===== config.mk =====
export PLATFORM = ihp-sg13g2
export DESIGN_NAME = full_adder
export DESIGN_NICKNAME = d
export VERILOG_FILES = /design/src/rtl/full_adder_cell.sv /design/src/rtl/full_adder.sv
export SDC_FILE = /design/constraint.sdc
export NUM_CORES = 1
export LEC_CHECK = 0
export BUFFER_PORTS_ARGS = -buffer_cell sg13g2_buf_2
export CAP_MARGIN = 20
export CORE_AREA = 30 30 93 96
export CTS_BUF_LIST = sg13g2_buf_8
export CTS_CLUSTER_SIZE = 8
export DETAILED_ROUTE_END_ITERATION = 12
export DIE_AREA = 0 0 123 126
export GPL_ROUTABILITY_DRIVEN = 0
export PLACE_DENSITY_LB_ADDON = 0.2
export SLEW_MARGIN = 40
export SYNTH_ARGS = -nofsm -noshare
export SYNTH_HDL_FRONTEND = slang
export SYNTH_SLANG_ARGS = --single-unit

===== constraint.sdc =====
create_clock -name clk -period 0.8 [get_ports clk]
set_clock_uncertainty 0.05 [all_clocks]
set_input_delay 0.08 -clock clk [delete_from_list [all_inputs] [get_ports clk]]
set_output_delay 0.08 -clock clk [all_outputs]
set_load 0.01 [all_outputs]

===== src/rtl/full_adder_cell.sv =====
// Single-bit combinational full-adder cell; the ripple chain in full_adder
// is built from these.
module full_adder_cell (
    input  logic a,
    input  logic b,
    input  logic cin,
    output logic sum,
    output logic cout
);

    assign sum  = a ^ b ^ cin;
    assign cout = (a & b) | (a & cin) | (b & cin);

endmodule


===== src/rtl/full_adder.sv =====
// Registered ripple-carry adder: {cout, sum} = a + b + cin, presented one clock
// after a valid input.
module full_adder #(
    parameter int unsigned WIDTH = 1
) (
    input  logic             clk,
    input  logic             rst_n,
    input  logic [WIDTH-1:0] a,
    input  logic [WIDTH-1:0] b,
    input  logic             cin,
    input  logic             in_valid,
    output logic [WIDTH-1:0] sum,
    output logic             cout,
    output logic             out_valid
);

    logic [WIDTH:0]   carry;
    logic [WIDTH-1:0] sum_d;

    assign carry[0] = cin;

    for (genvar i = 0; i < WIDTH; i++) begin : g_chain
        full_adder_cell u_cell (
            .a   (a[i]),
            .b   (b[i]),
            .cin (carry[i]),
            .sum (sum_d[i]),
            .cout(carry[i+1])
        );
    end

    // Result holds its last value while in_valid is low; only the valid flag drops.
    always_ff @(posedge clk or negedge rst_n) begin
        if (!rst_n) begin
            sum       <= '0;
            cout      <= 1'b0;
            out_valid <= 1'b0;
        end else begin
            out_valid <= in_valid;
            if (in_valid) begin
                sum  <= sum_d;
                cout <= carry[WIDTH];
            end
        end
    end

endmodule


==> out/qor.yml, run 1 <==
place_area_sq_um: 303
die-width_um: 123
tritoncts: "built"
grt_overflow: 0
worstReg2RegEnd: "sum$_DFFE_PN0P_"
max_cap_viol_count: 0
fin_hold_ws_ps: 26.8
antenna_left: 0
hold_class: "in2reg"
cts_num_sinks: 3
pin_count: 9
fin_util_pct: 9.46
r2r_cells: 1
worstSetupEndpointType: "flip-flop"
ys_ff_latch: 3
nets: 29
synth.distinct_cells: 6
fillers: 314
tightest_slew_ps: 81.5
postCtsSetupRepairBufs: 0
vias: 104
yosys_warnings: 1
p_leak_nw: 227
ctsHoldBuffers: 0
cts_htree_levels: 1
register_area_sq_um: 147
io_buffers: 8
slew_headroom_pct: 96.7
post-route-drc-count: 0
placedCellCount: 18
core_sq_um: 4010
die_y_um: 126
place_ws_ps: 152
tapCellCount: 0
wl_metal4_um: 2
antenna_cells: 0
drt_iter0_drc: 1
cts_resized: 0
setup_slack_ps: 277
power_mw: 0.620
cts-root-buf: "buf_8"
grt_pass1_vias: 116
drive_above_1_share_pct: 50.0
r2r-start: "sum$_DFFE_PN0P_"
clock_latency_ps: 120
whs_endpoint: "out_valid$_DFF_PN0_"
cts_buffers: 3
cp.required_ps: 750
fin_area_sq_um: 379
setup_viol: 0
final_common_cell: "buf_2"
tns_ps: 0
layout_common_cells: "buf_2, buf_8, dfrbpq_1"
ys_seq_area_share_pct: 63.8
p_per_area_nw_per_um2: 1630
grtUsageTotal_pct: 0.734
period_share_pct: 65.4
outcome: "finished, final reports clean"
finalCriticalPeriod_ps: 523
synthMuxAreaShare_pct: 7.87
holdPathStages: 1
antenna_found_initial: 0
synth-xor-area-share_pct: 12.6
grt_max_degree: 5
wire_per_inst_um: 32.8
drt_first_pass_iters: 2
hold_viol: 0
slew_violations: 0
synth_compound_area_share_pct: 11.8
stdcell_count: 22
wirelength_um: 722
rsz0062_at_grt: "no"
synth_nets: 16
path_clk_slew_ps: 20
initial_utilization_pct: 5.75
r2r_slack_ps: 350
syn_area_sq_um: 230
metal2Wirelength_um: 344
die_area_sq_um: 15500
crit_fanout: 3
drv_fanout: 0
netlist_instances: 10
path_class: "in2reg"
hp-start: "in_valid"
yosys.area_share.simple_pct: 3.94
grt_pass1_wl_um: 950
cts_buffer_depth: 2
startpoint_type: "primary input"
synth_comb_area_leader: "XOR/XNOR gates"
rows: 17
ir_drop_v: 0.000498
avgSynthCellArea_sq_um: 23.0
cp.arrival_ps: 470
vias_per_cell: 4.73
wl_metal3_um: 375
fmax_ghz: 1.91
multi_input_area_sq_um: 83.5
area_growth_pct: 64.6
-- worst max path at each step --
stage | from | end | slack, ps | depth (start not counted)
2_1_floorplan | cin | sum$_DFFE_PN0P_ | 270 | 3
3_3_place_gp | a | sum$_DFFE_PN0P_ | 160 | 4
3_5_place_dp | a | sum$_DFFE_PN0P_ | 150 | 4
4_1_cts | sum$_DFFE_PN0P_ | sum | 270 | 1
5_1_grt | a | sum$_DFFE_PN0P_ | 240 | 4
6_report | a | sum$_DFFE_PN0P_ | 280 | 4
-- area by class of cell --
class,count,share of cell area (%)
clock buffer,3,18.7
multi-input combinational,7,22.0
sequential,3,38.8
timing repair buffer,8,19.1
clock inverter,1,1.44
-- power breakdown --
part / internal [mW] / total (mW) / switching, mW
logic: 0.0266 / 0.0480 / 0.0214
clock network: 0.278 / 0.345 / 0.0676
registers: 0.221 / 0.226 / 0.00503
total: 0.526 / 0.620 / 0.0940
-- sequential cells by signal (all words and copies together), names as in the netlist --
| signal | flops |
|---|---|
| cout | 1 |
| out_valid | 1 |
| sum | 1 |
-- logic make-up after synthesis --
logic type	count (synthesis)
mux	1
flops	3
compound gates	3
xor+xnor	2
simple gates	1
-- metal layers --
| layer | part of all wire (%) | track usage [%] | up-vias |
|---|---|---|---|
| Metal5 | 0 | 0 | - |
| Metal4 | 0.28 | 0 | 0 |
| Metal3 | 52 | 1.42 | 2 |
| Metal2 | 48 | 1.52 | 41 |
| Metal1 | - | - | 61 |
-- worst max-delay path, stage by stage --
cell,delay (ps)
buf_2,70
xnor2_1,100
xnor2_1,110
mux2_1,120
-- cells in the mapped netlist --
master	number	area share, %
o21ai_1	2	7.9
dfrbpq_1	3	64
nand2b_1	1	3.9
a21oi_1	1	3.9
mux2_1	1	7.9
xnor2_1	2	13
Power figures use the tool's default switching activity.
==> run 2: changes to the inputs <==
ABC_AREA = 1   (was unset)
==> out/qor.yml, run 2 <==
ys.flop_type: "dfrbpq_1"
critPathSlowestCell: "dfrbpq_1"
drt_first_pass_iters: 4  # +2
tapCellCount: 0  # unchanged
die_area_sq_um: 15500  # unchanged
register_area_sq_um: 147  # unchanged
cts_buffers: 3  # unchanged
io_buffers: 8  # unchanged
layout_common_cells: "buf_2, nand2_2"
netlist_instances: 18  # +8
die_y_um: 126  # unchanged
yosysTopAreaCell: "dfrbpq_1"
ys_ff_latch: 3  # unchanged
hpwl_um: 667
fmax_ghz: 1.95  # +2.2%
synth_area_leaders: "dfrbpq_1, nand2_2, nand3_1"
antenna_left: 0  # unchanged
finalCriticalPeriod_ps: 512  # -11.5 ps
p_leak_nw: 225  # -1.1%
slew_headroom_pct: 97.3  # +0.60 points
ir_drop_v: 0.00103  # +110%
core_sq_um: 4010  # unchanged
antenna_found_initial: 0  # unchanged
hold_class: "in2reg"
tritoncts: "built"
ctsHoldBuffers: 0  # unchanged
drt_iter0_drc: 1  # unchanged
yosys_warnings: 1  # unchanged
path_cells: "buf_2"
period_share_pct: 64.0  # -1.4 points
startpoint_type: "flip-flop"
final_common_cell: "buf_2"
grt_pass1_wl_um: 1140  # +20%
vias: 156  # +50%
path_buf_inv: 1  # unchanged
grt_overflow: 0  # unchanged
synth_nets: 24  # +8
drive_above_1_share_pct: 56.7  # +6.7 points
path_clk_slew_ps: 20  # about the same
antenna_cells: 0  # unchanged
grt_pass1_vias: 165  # +42%
area_growth_pct: 52.6
die-width_um: 123  # unchanged
synth_common_cells: "nand2_2, dfrbpq_1, nand3_1"
path_class: "reg2out"
cts_buffer_depth: 2  # unchanged
wirelength_um: 786  # +8.9%
clock_latency_ps: 120  # about the same
worstSetupEndpointType: "primary output"
pin_count: 9  # unchanged
slew_violations: 0  # unchanged
rsz0062_at_grt: "no"
syn_area_sq_um: 283  # +23%
yosysMostFrequentCell: "nand2_2"
drv_fanout: 0  # unchanged
stdcell_count: 30  # +36%
yosysTopAreaCellShare_pct: 51.9  # -12 points
cts_num_sinks: 3  # unchanged
synth.distinct_cells: 8  # +2
wire_per_inst_um: 26.2  # -20%
outcome: "finished, final reports clean"
nets: 37  # +28%
cts_htree_levels: 1  # unchanged
tightest_slew_ps: 66.5  # -15.0 ps
p_per_area_nw_per_um2: 1420  # -13%
critical-path-top-delay-family: "flip-flops"
vias_per_cell: 5.20  # +10%
setup_viol: 0  # unchanged
cts-root-buf: "buf_8"
fillers: 312  # -0.64%
slowest_delay_ps: 180  # +60 ps
post-route-drc-count: 0  # unchanged
rows: 17  # unchanged
avgSynthCellArea_sq_um: 15.7  # -32%
hold_viol: 0  # unchanged
grtUsageTotal_pct: 0.850  # +0.12 points
placedCellCount: 26  # +8
tns_ps: 0  # unchanged
multi_input_area_sq_um: 103  # +24%
cp.required_ps: 670  # -80 ps
max_cap_viol_count: 0  # unchanged
grt_max_degree: 6  # +1
ys_seq_area_share_pct: 51.9  # -12 points
cp.arrival_ps: 380  # -90 ps
cts_resized: 0  # unchanged
crit_fanout: 2  # -1
reg_top3: "cout x1, out_valid x1, sum x1"
initial_utilization_pct: 7.06  # +1.3 points
postCtsSetupRepairBufs: 0  # unchanged
## run 2: cell count changes in the layout (fill, tap and decap cells not counted), sizes merged
cell	delta
a21oi	-1
inv	+4
o21ai	-1
nand2	+6
mux2	-1
nand3	+3
xnor2	-2
## run 2: cell type report
cell class | instances | share of cell area (%)
Clock buffer | 3 | 16.4
Clock inverter | 1 | 1.26
Inverter | 4 | 7.56
Multi-Input combinational cell | 11 | 23.9
Sequential cell | 3 | 34.0
Timing Repair Buffer | 8 | 16.8
## run 2: metal layers
metal	track usage [%]	wire, um	part of all wire, %
Metal5	0	0	0
Metal4	0	0	0
Metal3	1.98	538	68
Metal2	1.31	247	31
## run 2: path summary, 6_finish.rpt
path                                  start                  end  slack [ps]  cells after the start
max                         sum$_DFFE_PN0P_                  sum         290                      1
min                                in_valid  out_valid$_DFF_PN0_          30                      1
max reg2reg                cout$_DFFE_PN0P_     cout$_DFFE_PN0P_         340                      2
min reg2reg                 sum$_DFFE_PN0P_      sum$_DFFE_PN0P_         240                      2
max in group asynchronous             rst_n      sum$_DFFE_PN0P_         580                      1
min in group asynchronous             rst_n     cout$_DFFE_PN0P_         100                      1
## run 2: through the flow
step                      utilization, %  instance area (sq um)  total power [mW]  worst slack (ps)  hold slack, ps
after floorplan                        -                    283             0.241               332            62.2
after global placement              8.87                    356             0.270               215             161
after detailed placement            8.87                    356             0.270               211             155
after CTS                           10.8                    432             0.621               275            30.5
after global routing                10.8                    432             0.645               260            33.9
final                               10.8                    432             0.614               288            31.0
## run 2: kinds of logic (layout without fill, tap and decap cells)
logic type	after synthesis	count (layout)	share of synthesized area [%]
and+or+nand+nor	10	10	33.3
buffers and inverters	4	16	11.5
DFF	3	3	51.9
AOI/OAI and AO/OA	1	1	3.21
## run 2: power breakdown
group	internal, mW	switching (mW)
clock network	0.278	0.0693
registers	0.216	0.00332
logic	0.0225	0.0255
total	0.516	0.0981
